File: src/rtl/udp_framer.sv
`default_nettype none
// ============================================================================
// Module   : udp_framer
// Purpose  : Wraps a continuous payload byte stream into Ethernet/IPv4/UDP
//            frames: 42 header bytes followed by PAYLOAD_LEN payload bytes,
//            network byte order, no preamble and no FCS. The IPv4 header
//            checksum is computed in a one-cycle CSUM state before each frame.
// Ports    : tx_clk      - sole clock (rising edge)
//            rstn        - synchronous active-low reset
//            s_data/s_valid/s_ready - payload byte stream in
//            tx_data/tx_sop/tx_eop/tx_err/tx_wren/tx_rdy - MAC transmit side
//            busy        - high whenever a frame is in progress
//            frames_sent - completed frame count, wraps at 16 bits
// Revision : 1.0 - initial release
// ============================================================================
module udp_framer #(
  parameter int          PAYLOAD_LEN = 1024,
  parameter logic [47:0] DST_MAC     = 48'hFFFF_FFFF_FFFF,
  parameter logic [47:0] SRC_MAC     = 48'h02_00_00_00_00_01,
  parameter logic [31:0] SRC_IP      = 32'hC0A8_0102,
  parameter logic [31:0] DST_IP      = 32'hC0A8_0101,
  parameter logic [15:0] SRC_PORT    = 16'd5000,
  parameter logic [15:0] DST_PORT    = 16'd5000
) (
  input  logic        tx_clk,
  input  logic        rstn,
  input  logic [7:0]  s_data,
  input  logic        s_valid,
  output logic        s_ready,
  output logic [7:0]  tx_data,
  output logic        tx_sop,
  output logic        tx_eop,
  output logic        tx_err,
  output logic        tx_wren,
  input  logic        tx_rdy,
  output logic        busy,
  output logic [15:0] frames_sent
);

  localparam logic [15:0] C_TOTAL_LEN = 16'(PAYLOAD_LEN + 28);
  localparam logic [15:0] C_UDP_LEN   = 16'(PAYLOAD_LEN + 8);
  localparam logic [10:0] C_PAY_LAST  = 11'(PAYLOAD_LEN - 1);
  localparam logic [10:0] C_HDR_LAST  = 11'd41;

  typedef enum logic [1:0] {
    IDLE    = 2'd0,
    CSUM    = 2'd1,
    HDR     = 2'd2,
    PAYLOAD = 2'd3
  } state_t;

  state_t      state_q, state_d;
  logic [10:0] idx_q, idx_d;
  logic [15:0] ident_q, ident_d;
  logic [15:0] frames_q, frames_d;
  logic [15:0] csum_q, csum_d;

  // One's-complement sum of the nine non-checksum IPv4 header words. The
  // 20-bit accumulator cannot overflow for nine 16-bit terms; two folds are
  // enough because the first fold leaves at most a single carry bit.
  logic [19:0] csum_acc;
  logic [16:0] csum_fold1;
  logic [15:0] csum_fold2;

  always_comb begin
    csum_acc = 20'(16'h4500) + 20'(C_TOTAL_LEN) + 20'(ident_q)
             + 20'(16'h4000) + 20'(16'h4011)
             + 20'(SRC_IP[31:16]) + 20'(SRC_IP[15:0])
             + 20'(DST_IP[31:16]) + 20'(DST_IP[15:0]);
    csum_fold1 = 17'(csum_acc[15:0]) + 17'(csum_acc[19:16]);
    csum_fold2 = csum_fold1[15:0] + 16'(csum_fold1[16]);
  end

  // Whole header as one vector, byte 0 in the MSBs; the current byte is
  // selected by shifting it to the top.
  logic [335:0] hdr_vec;
  logic [335:0] hdr_shift;

  assign hdr_vec = {DST_MAC, SRC_MAC, 16'h0800,
                    8'h45, 8'h00, C_TOTAL_LEN, ident_q, 16'h4000,
                    8'h40, 8'h11, csum_q, SRC_IP, DST_IP,
                    SRC_PORT, DST_PORT, C_UDP_LEN, 16'h0000};
  assign hdr_shift = hdr_vec << {idx_q[5:0], 3'b000};

  assign tx_err      = 1'b0;
  assign frames_sent = frames_q;

  always_ff @(posedge tx_clk) begin
    if (!rstn) begin
      state_q  <= IDLE;
      idx_q    <= 11'd0;
      ident_q  <= 16'd0;
      frames_q <= 16'd0;
      csum_q   <= 16'd0;
    end else begin
      state_q  <= state_d;
      idx_q    <= idx_d;
      ident_q  <= ident_d;
      frames_q <= frames_d;
      csum_q   <= csum_d;
    end
  end

  always_comb begin
    state_d  = state_q;
    idx_d    = idx_q;
    ident_d  = ident_q;
    frames_d = frames_q;
    csum_d   = csum_q;
    s_ready  = 1'b0;
    tx_data  = 8'h00;
    tx_sop   = 1'b0;
    tx_eop   = 1'b0;
    tx_wren  = 1'b0;
    busy     = 1'b0;

    unique case (state_q)
      IDLE: begin
        if (s_valid) begin
          state_d = CSUM;
          idx_d   = 11'd0;
        end
      end

      CSUM: begin
        busy    = 1'b1;
        csum_d  = ~csum_fold2;
        state_d = HDR;
        idx_d   = 11'd0;
      end

      HDR: begin
        busy    = 1'b1;
        tx_wren = tx_rdy;
        tx_data = hdr_shift[335:328];
        tx_sop  = tx_rdy && (idx_q == 11'd0);
        if (tx_rdy) begin
          if (idx_q == C_HDR_LAST) begin
            state_d = PAYLOAD;
            idx_d   = 11'd0;
          end else begin
            idx_d = idx_q + 11'd1;
          end
        end
      end

      PAYLOAD: begin
        busy    = 1'b1;
        s_ready = tx_rdy;
        tx_wren = s_valid && tx_rdy;
        tx_data = s_data;
        tx_eop  = s_valid && tx_rdy && (idx_q == C_PAY_LAST);
        if (s_valid && tx_rdy) begin
          if (idx_q == C_PAY_LAST) begin
            state_d  = IDLE;
            idx_d    = 11'd0;
            ident_d  = ident_q + 16'd1;
            frames_d = frames_q + 16'd1;
          end else begin
            idx_d = idx_q + 11'd1;
          end
        end
      end

      default: begin
        state_d = IDLE;
        idx_d   = 11'd0;
      end
    endcase
  end

endmodule
`default_nettype wire

File: config.mk
export PLATFORM = ihp-sg13g2
export DESIGN_NAME = udp_framer
export DESIGN_NICKNAME = d
export VERILOG_FILES = /design/src/rtl/udp_framer.sv
export SDC_FILE = /design/constraint.sdc
export NUM_CORES = 1
export LEC_CHECK = 0
export BUFFER_PORTS_ARGS = -buffer_cell sg13g2_buf_2
export CORE_MARGIN = 22
export CORE_UTILIZATION = 50
export CTS_BUF_LIST = sg13g2_buf_4 sg13g2_buf_8
export DETAILED_ROUTE_END_ITERATION = 16
export PLACE_DENSITY_LB_ADDON = 0.25
export REMOVE_ABC_BUFFERS = 1
export SLEW_MARGIN = 20
export SYNTH_ARGS = -nofsm -noshare
export SYNTH_HDL_FRONTEND = slang
export SYNTH_SLANG_ARGS = --single-unit
File: constraint.sdc
create_clock -name tx_clk -period 1.43 [get_ports tx_clk]
set_clock_uncertainty 0.1 [all_clocks]
set_input_delay 0.2145 -clock tx_clk [delete_from_list [all_inputs] [get_ports tx_clk]]
set_output_delay 0.2145 -clock tx_clk [all_outputs]
set_load 0.02 [all_outputs]
==> flow_summary_export.csv, run 1 <==
group,metric,value,unit
global_route,grt_pass1_vias,4148,
placement,io_buffers,40,
pwr,clockPowerShare,0.310,
setup_path,crit_arrival,1850,ps
synth,synth-seq-cells,61,
clock_network,htree_levels,4,
route,dr.pass1.iters,4,
floorplanning,rows,32,
run_status,outcome,"complete, but fails checks",
pwr,leakage,371,nW
floorplanning,core-area,0.0147,sq mm
timing,rsz0062_at_grt,"true",
floorplanning,tapCellCount,0,
layout,layout-drive-gt1-share,0.247,
timing,period_needed,1740,ps
route,drc,0,
timing,fin_ws,-307,ps
setup_path,cp-end-kind,"flip-flop",
timing,worst_slew_pin_slew,369,ps
pwr,p_sw,860,uW
floorplanning,initial_core_util,0.506,
timing,hold_viol,0,
layout,multi_input_area,0.00407,sq mm
run_status,violations,"max-fanout violations, negative setup slack",
timing,period_share,1.22,
min_path,hold_start,"csum_q[10]",
layout,fin_area,0.00993,sq mm
pwr,p_per_area,439,mW/mm^2
timing,drv_slew,0,
route,avgRoutedWirePerCell,22.3,um
route,wl_metal4,646,um
floorplanning,ios,42,
clock_network,insertion_delay,330,ps
timing,timing.fmax,576,MHz
placement,hpwl,11500,um
placement,dp_slack,-31.5,ps
route,wl,16100,um
timing,slew_headroom,0.853,
layout,fillers,713,
layout,diodes,0,
clock_network,clockRootBuffer,"buf_4",
route,vias,4122,
setup_path,crit_fanout,2,
setup_path,cp.required,1540,ps
clock_network,clk_pin_slew,30,ps
route,routed_via_density,5.72,
layout,final_cells,721,
run,cap_violations,0,
clock_network,numCtsBuffers,17,
route,wl_metal2,8500,um
pwr,ir_worst_vdd,0.0133,V
layout,area_growth,33.2,%
floorplanning,die_h,166,um
placement,dp_cells,666,
synth,yosysWarningCount,1,
route,dr.first_iter.drc_count,173,
layout,fin_nets,732,
clock_network,numClockSinks,61,
setup_path,r2r_start,"idx_q[7]",
timing,hold-worst-slack,199,ps
pwr,internal-power,3.50,mW
synth,synth_area,0.00746,sq mm
timing,drv_fanout,1,
global_route,overflow,0,
route,wl_metal3,6910,um
min_path,hp-class,"reg2reg",
layout,register_area,0.00301,sq mm
global_route,grt_max_degree,17,
timing,setup_viol,38,
timing,tns,-3660,ps
layout,fin_util,0.673,
global_route,antenna_found_initial,0,
placement,gp_congestion,0.553,
setup_path,worstSetupPathType,"reg2reg",
pwr,comb_power_share,0.126,
global_route,grt.total_usage,0.0765,
clock_network,cts_tree,"built",
pwr,p_seq_frac,0.564,
synth,ys_seq_area_frac,0.401,
setup_path,crit_start,"idx_q[7]",
clock_network,clockBufferDepth,2,
global_route,grt_pass1_wl,25100,um
floorplanning,die_w,166,um
synth,synth_cell_types,34,
synth,avgSynthCellArea,14.4,sq um
synth,ys.flop_type,"dfrbpq_1",
floorplanning,dieArea,0.0276,sq mm
setup_path,startpoint_type,"flip-flop",
pwr,power,4.36,mW
route,ant_nets,0,
synth,synth_cells,517,
placement,place_area,0.00862,sq mm
pwr,p_sw_frac,0.197,
-- cells in the final DEF (no fill, tap or decap), types with 22 or more instances in the layout --
| cell | instances |
|---|---|
| buf_1 | 75 |
| buf_2 | 69 |
| tiehi | 61 |
| nor2_1 | 52 |
| dfrbpq_1 | 49 |
| nand2_1 | 39 |
| buf_8 | 39 |
| o21ai_1 | 36 |
| a21oi_1 | 32 |
| xnor2_1 | 32 |
| nand3_1 | 24 |
| xor2_1 | 22 |
-- cell type report --
cell class	instances	area share
Multi-Input combinational cell	385	0.410
Tie cell	62	0.0453
Inverter	18	0.0102
Clock inverter	3	0.00164
Sequential cell	61	0.303
Timing Repair Buffer	175	0.191
Clock buffer	17	0.0395
-- synth_stat cells (all sizes together) (11+ instances only) --
library cell,n,area share
nor2,64,0.063
dfrbpq,61,0.40
buf,51,0.064
nand2,45,0.044
a21oi,41,0.050
o21ai,36,0.044
xnor2,32,0.062
nand3,24,0.029
xor2,22,0.043
inv,18,0.013
and2,15,0.018
nand4,15,0.022
nor3,13,0.019
nand2b,11,0.013
nor2b,11,0.013
-- metal layers --
metal | global-route usage | up-vias | part of all wire
Metal3 | 0.120 | 104 | 0.43
Metal2 | 0.192 | 1874 | 0.53
Metal4 | 0.00212 | 0 | 0.040
Metal5 | 0 | - | 0
Metal1 | - | 2144 | -
-- path summary, 6_finish.rpt --
| kind | endpoint | slack, ps | cells after the start |
|---|---|---|---|
| worst max register to register | frames_sent[8] | -310 | 13 |
| worst max-delay path | frames_sent[8] | -310 | 13 |
| worst min-delay path | csum_q[10] | 200 | 2 |
| worst min register to register | csum_q[10] | 200 | 2 |
-- critical path, cell delays in order (launching register included) --
cell	delay (ps)
dfrbpq_2	190
buf_2	70
nand4_1	140
or3_1	220
buf_1	110
buf_1	80
buf_1	80
buf_1	80
buf_1	70
buf_1	60
buf_1	70
nor3_1	150
xnor2_1	130
nor2_1	50
-- what timing repair did --
item / in CTS / in global routing
pin swaps: 25 / 43
hold endpoints to repair: 1 / 0
resized for setup: 72 / 58
setup buffers: 25 / 21
setup endpoints to repair: 18 / 65
hold buffers: 1 / 0
-- power groups by stage --
stage                     Sequential [mW]  Clock [mW]  Combinational, mW
after detailed placement             2.48           0              0.490
final                                2.46        1.35              0.548
after global placement               2.48           0              0.481
after CTS                            2.46        1.38              0.527
after global routing                 2.46        1.46              0.597
after floorplan                      2.50           0              0.267
-- registers in the layout, indices dropped and copies added (netlist names) --
signal       flops
csum_q          16
frames_sent     16
ident_q         16
idx_q           11
state_q          2
-- cell families (layout without fill, tap and decap cells) --
kind of cell | Yosys count | after routing | synth area share
AND/OR/NAND/NOR | 225 | 225 | 0.269
AO/OA/AOI/OAI | 101 | 101 | 0.134
buffers and inverters | 69 | 213 | 0.0774
flip-flops | 61 | 61 | 0.401
XOR/XNOR | 54 | 54 | 0.105
multiplexers | 5 | 5 | 0.0122
other | 2 | 62 | 0.00195
Power figures use the tool's default switching activity.
==> run 2, diff against run 1 <==
--- a/config.mk
+++ b/config.mk
@@ -6,11 +6,11 @@
 export NUM_CORES = 1
 export LEC_CHECK = 0
 export BUFFER_PORTS_ARGS = -buffer_cell sg13g2_buf_2
-export CORE_MARGIN = 22
 export CORE_UTILIZATION = 50
 export CTS_BUF_LIST = sg13g2_buf_4 sg13g2_buf_8
 export DETAILED_ROUTE_END_ITERATION = 16
 export PLACE_DENSITY_LB_ADDON = 0.25
+export RECOVER_POWER = 50
 export REMOVE_ABC_BUFFERS = 1
 export SLEW_MARGIN = 20
 export SYNTH_ARGS = -nofsm -noshare
==> run 2 against run 1 <==
Count of clock-buffer cells in the layout is the same. First-iteration DRC count grew 120%. Combinational power grew 6.9%. Hold slack lost 7.6 ps. Maximum frequency grew 5.6%. Largest cell class unchanged. Global-route usage grew 1.3 points. Design area grew 2.6%. Wire length grew 5.2%. The flow still finishes with violations (max-fanout violations, negative setup slack). Critical endpoint is now tx_data[1].
==> flow_summary_export.csv, run 2 (synthesized netlist as in run 1, its figures left out) <==
group,metric,value,unit
timing,drv_fanout,1,
floorplanning,ios,42,
pwr,p_sw_frac,0.200,
setup_path,crit_start,"idx_q[2]",
global_route,grt_max_degree,17,
clock_network,clockRootBuffer,"buf_4",
timing,timing.fmax,608,MHz
timing,worst_slew_pin_slew,360,ps
setup_path,r2r-end,"ident_q[15]",
floorplanning,rows,31,
setup_path,crit_arrival,1330,ps
timing,rsz0062_at_grt,"true",
timing,drv_slew,0,
global_route,grt_pass1_vias,4128,
route,dr.pass1.iters,4,
timing,period_needed,1650,ps
pwr,comb_power_share,0.133,
global_route,overflow,0,
min_path,hold_depth,2,
timing,fin_ws,-215,ps
layout,diodes,0,
placement,dp_cells,666,
placement,io_buffers,40,
pwr,p_sw,880,uW
setup_path,worstSetupPathType,"reg2out",
setup_path,cp-end-kind,"primary output",
route,avgRoutedWirePerCell,23.0,um
setup_path,reg2regPathDepth,9,
setup_path,crit_fanout,7,
floorplanning,die_w,157,um
layout,layout-drive-gt1-share,0.239,
pwr,p_per_area,433,mW/mm^2
timing,hold-worst-slack,191,ps
clock_network,numClockSinks,61,
global_route,grt_pass1_wl,25500,um
setup_path,path_delay_family,"compound AO/OA/AOI/OAI gates",
run,cap_violations,0,
route,drc,0,
layout,mostFrequentLayoutCells,"94 x buf_1, 61 x tiehi, 55 x buf_2, 51 x dfrbpq_1, 48 x nor2_1",
floorplanning,die_h,157,um
setup_path,crit_top_cell,"o21ai_1",
timing,hold_viol,0,
layout,final_cells,733,
run_status,outcome,"complete, but fails checks",
global_route,antenna_found_initial,0,
global_route,grt.total_usage,0.0898,
clock_network,htree_levels,4,
timing,slew_headroom,0.856,
setup_path,rrSetupSlack,-210,ps
placement,hpwl,11400,um
setup_path,cpPeakStageDelay,190,ps
route,wl,16900,um
pwr,p_seq_frac,0.558,
pwr,ir_worst_vdd,0.00738,V
min_path,hold_start,"csum_q[10]",
floorplanning,tapCellCount,0,
route,dr.first_iter.drc_count,375,
floorplanning,dieArea,0.0247,sq mm
layout,fin_nets,744,
layout,area_growth,36.6,%
route,ant_nets,0,
pwr,leakage,332,nW
pwr,clockPowerShare,0.309,
setup_path,critPathBufInv,3,
route,routed_via_density,5.84,
setup_path,r2r_start,"idx_q[6]",
clock_network,cts_tree,"built",
pwr,internal-power,3.53,mW
timing,period_share,1.15,
setup_path,cp_slowest_cell,"dfrbpq_2",
min_path,hold-path-endpoint,"csum_q[10]",
setup_path,cp.required,1120,ps
route,vias,4279,
floorplanning,core-area,0.0142,sq mm
min_path,hp-class,"reg2reg",
timing,setup_viol,51,
placement,gp_congestion,0.504,
setup_path,startpoint_type,"flip-flop",
clock_network,numCtsBuffers,17,
layout,final_common_cell,"buf_1",
setup_path,cp_cell_sequence,"buf_8 -> buf_16 -> nand2b_1 -> o21ai_1 -> nand2_1 -> o21ai_1 -> a22oi_1 -> o21ai_1 -> buf_2",
setup_path,crit_cells,9,
clock_network,clockBufferDepth,2,
clock_network,insertion_delay,330,ps
run_status,violations,"max-fanout violations, negative setup slack",
clock_network,clk_pin_slew,30,ps
floorplanning,initial_core_util,0.524,
## run 2: tightest hold or removal path, stage by stage, from the launching register on
cell and delay [ps]:
dfrbpq_1 180, nand3_1 40, o21ai_1 40
## run 2: per-stage QoR
stage          area [sq um]   util  power (mW)  setup TNS [ps]  setup slack [ps]
4_1_cts                9620  0.676        4.35           -4330              -208
6_report              10200  0.716        4.41           -6290              -215
2_1_floorplan          7410      -        2.77          -15930              -607
3_5_place_dp           8550  0.601        2.96            -289             -72.4
3_3_place_gp           8550  0.601        2.95           -60.8             -23.0
5_1_grt               10200  0.716        4.57          -10500              -320
## run 2: layer usage
layer,GRT usage,routed length [um],vias to the layer above
Metal5,0,3,-
Metal2,0.236,9000,1935
Metal4,0.00407,998,2
Metal1,-,-,2156
Metal3,0.131,6890,186
## run 2: how the worst max path moves through the flow
| stage | to |
|---|---|
| 2_1_floorplan | frames_sent[5] |
| 3_3_place_gp | ident_q[4] |
| 3_5_place_dp | ident_q[5] |
| 4_1_cts | tx_data[0] |
| 5_1_grt | tx_data[1] |
| 6_report | tx_data[1] |
## run 2: timing repair
| item | 4_1_cts | 5_1_grt |
|---|---|---|
| pin swaps | 31 | 61 |
| hold endpoints to repair | 1 | 0 |
| hold buffers | 1 | 0 |
| setup buffers | 27 | 65 |
| setup endpoints to repair | 29 | 66 |
| gates resized for setup | 80 | 82 |
| gates cloned | 0 | 0 |
## run 2: layout make-up
class	count	area, sq um
multi-input cells	385	4080
fillers	644	4040
flip-flops and latches	61	3010
repair buffers	187	2140
tie cells	62	450
clock buffers	17	392
inverters	18	98.0
clock inverters	3	16.3
## run 2: power by group through the flow
stage          logic [mW]  registers [mW]  clock network [mW]
5_1_grt             0.639            2.46                1.47
3_3_place_gp        0.475            2.47                   0
4_1_cts             0.521            2.46                1.37
6_report            0.586            2.46                1.36
2_1_floorplan       0.267            2.50                   0
3_5_place_dp        0.484            2.48                   0
==> run 3, diff against run 2 <==
--- a/config.mk
+++ b/config.mk
@@ -6,10 +6,11 @@
 export NUM_CORES = 1
 export LEC_CHECK = 0
 export BUFFER_PORTS_ARGS = -buffer_cell sg13g2_buf_2
+export CORE_ASPECT_RATIO = 1.1
 export CORE_UTILIZATION = 50
 export CTS_BUF_LIST = sg13g2_buf_4 sg13g2_buf_8
 export DETAILED_ROUTE_END_ITERATION = 16
-export PLACE_DENSITY_LB_ADDON = 0.25
+export PLACE_DENSITY_LB_ADDON = 0.1
 export RECOVER_POWER = 50
 export REMOVE_ABC_BUFFERS = 1
 export SLEW_MARGIN = 20
==> run 3 against run 2 <==
The flow still finishes with violations (max-fanout violations, negative setup slack). Cell count is 1.5% lower. Sequential share of layout area is 0.77 points higher. Largest cell class unchanged. Count of clock-buffer cells in the layout stayed put. First-iteration DRC count is 47% lower. Flip-flop and latch count stayed put. Worst setup slack better by 21 ps. Largest power group unchanged. Hold slack better by 10 ps.
==> flow_summary_export.csv, run 3 (synthesized netlist as in run 1, its figures left out) <==
group,metric,value,unit
run_status,outcome,"complete, but fails checks",
run_status,violations,"max-fanout violations, negative setup slack",
setup_path,reg2regPathDepth,8,
timing,slew_headroom,0.871,
timing,fin_ws,-194,ps
route,routed_via_density,5.67,
layout,final_common_cell,"buf_1",
floorplanning,dieArea,0.0247,sq mm
setup_path,crit_arrival,1310,ps
setup_path,cp_cell_sequence,"buf_8 -> nor2b_2 -> nor2b_2 -> buf_2 -> a221oi_1 -> o21ai_1 -> buf_2",
min_path,hold_depth,2,
placement,dp_cells,674,
clock_network,cts_tree,"built",
global_route,antenna_found_initial,0,
route,wl_metal4,756,um
floorplanning,die_w,151,um
min_path,hp-class,"reg2reg",
route,wl,16100,um
route,drc,0,
layout,mostFrequentLayoutCells,"99 x buf_1, 61 x tiehi, 53 x dfrbpq_1, 50 x nor2_1, 44 x buf_2",
timing,hold_viol,0,
floorplanning,initial_core_util,0.515,
setup_path,cp-end-kind,"primary output",
floorplanning,die_h,163,um
global_route,grt_max_degree,17,
timing,setup_viol,31,
clock_network,clockBufferDepth,2,
clock_network,clockRootBuffer,"buf_4",
setup_path,startpoint_type,"flip-flop",
timing,drv_slew,0,
layout,layout-drive-gt1-share,0.202,
clock_network,clk_pin_slew,30,ps
clock_network,insertion_delay,330,ps
placement,gp_congestion,0.505,
route,wl_metal2,8580,um
route,dr.first_iter.drc_count,198,
floorplanning,rows,33,
floorplanning,core-area,0.0145,sq mm
timing,period_share,1.14,
setup_path,critPathBufInv,3,
clock_network,numClockSinks,61,
timing,timing.fmax,616,MHz
timing,worst_slew_pin_slew,323,ps
timing,rsz0062_at_grt,"true",
route,vias,4094,
run,cap_violations,0,
pwr,p_per_area,445,mW/mm^2
setup_path,cpPeakStageDelay,200,ps
placement,io_buffers,40,
global_route,grt_pass1_wl,25800,um
setup_path,crit_fanout,6,
layout,diodes,0,
floorplanning,ios,42,
global_route,grt.total_usage,0.0914,
pwr,leakage,346,nW
global_route,overflow,0,
setup_path,cp_slowest_cell,"dfrbpq_2",
global_route,grt_pass1_vias,4118,
floorplanning,tapCellCount,0,
route,dr.pass1.iters,4,
pwr,ir_worst_vdd,0.00984,V
route,wl_metal3,6730,um
timing,drv_fanout,1,
clock_network,numCtsBuffers,17,
route,avgRoutedWirePerCell,22.3,um
timing,period_needed,1620,ps
layout,fin_nets,733,
placement,hpwl,11900,um
clock_network,htree_levels,4,
setup_path,path_delay_family,"buffers and inverters",
route,ant_nets,0,
setup_path,cp.required,1120,ps
pwr,power,4.41,mW
layout,final_cells,722,
placement,dp_slack,-47.3,ps
layout,area_growth,33.0,%
setup_path,crit_cells,7,
setup_path,worstSetupPathType,"reg2out",
[run 3: cell count changes in the layout (fill, tap and decap cells not counted), moves of 5 or more]
cell     previous run  this run
a21oi_1            33        38
a21oi_2             8         3
buf_8              44        39
buf_1              94        99
buf_2              55        44
[run 3: layout make-up]
cell class / count / area [sq um]
clock buffer: 17 / 392
inverter: 18 / 99.8
sequential: 61 / 3000
multi-input combinational: 385 / 4020
timing repair buffer: 176 / 1930
tie: 62 / 450
fill: 751 / 4580
clock inverter: 3 / 16.3
[run 3: layer usage]
metal / vias up / GRT usage / share of wire
Metal1: 2129 / - / -
Metal2: 1845 / 0.245 / 0.53
Metal3: 117 / 0.134 / 0.42
Metal4: 3 / 0.00189 / 0.047
Metal5: - / 0 / 0.00056
[run 3: path summary, 6_finish.rpt]
check,start,end,slack [ps]
setup / recovery,idx_q[3],tx_data[5],-190
hold / removal,csum_q[2],csum_q[2],200
setup reg to reg,idx_q[4],frames_sent[15],-120
hold reg to reg,csum_q[2],csum_q[2],200
[run 3: worst min-delay path: cells and delay by family (launching register included)]
family	cells	cell delay (ps)
and+or+nand+nor	1	40
AOI/OAI and AO/OA	1	50
DFF	1	180
[run 3: stage by stage]
stage / cell area (sq um) / hold slack, ps / utilization / TNS (ps)
after floorplan: 7410 / 165 / - / -15930
after global placement: 8630 / 186 / 0.596 / 0
after detailed placement: 8630 / 193 / 0.596 / -469
after CTS: 9680 / 203 / 0.668 / -3250
after global routing: 9910 / 203 / 0.684 / -6950
final: 9910 / 201 / 0.684 / -3350
[run 3: timing repair]
| item | in CTS | in global routing |
|---|---|---|
| endpoints found under the setup margin | 35 | 56 |
| gates resized for setup | 89 | 45 |
| hold endpoints to repair | 1 | 0 |
| hold buffers | 1 | 0 |
| setup buffers | 16 | 16 |
| pin swaps | 33 | 41 |
[run 3: power by group]
| part | total, mW | internal, mW | switching, mW |
|---|---|---|---|
| clock | 1.35 | 0.848 | 0.504 |
| sequential | 2.46 | 2.43 | 0.0359 |
| combinational | 0.597 | 0.268 | 0.329 |
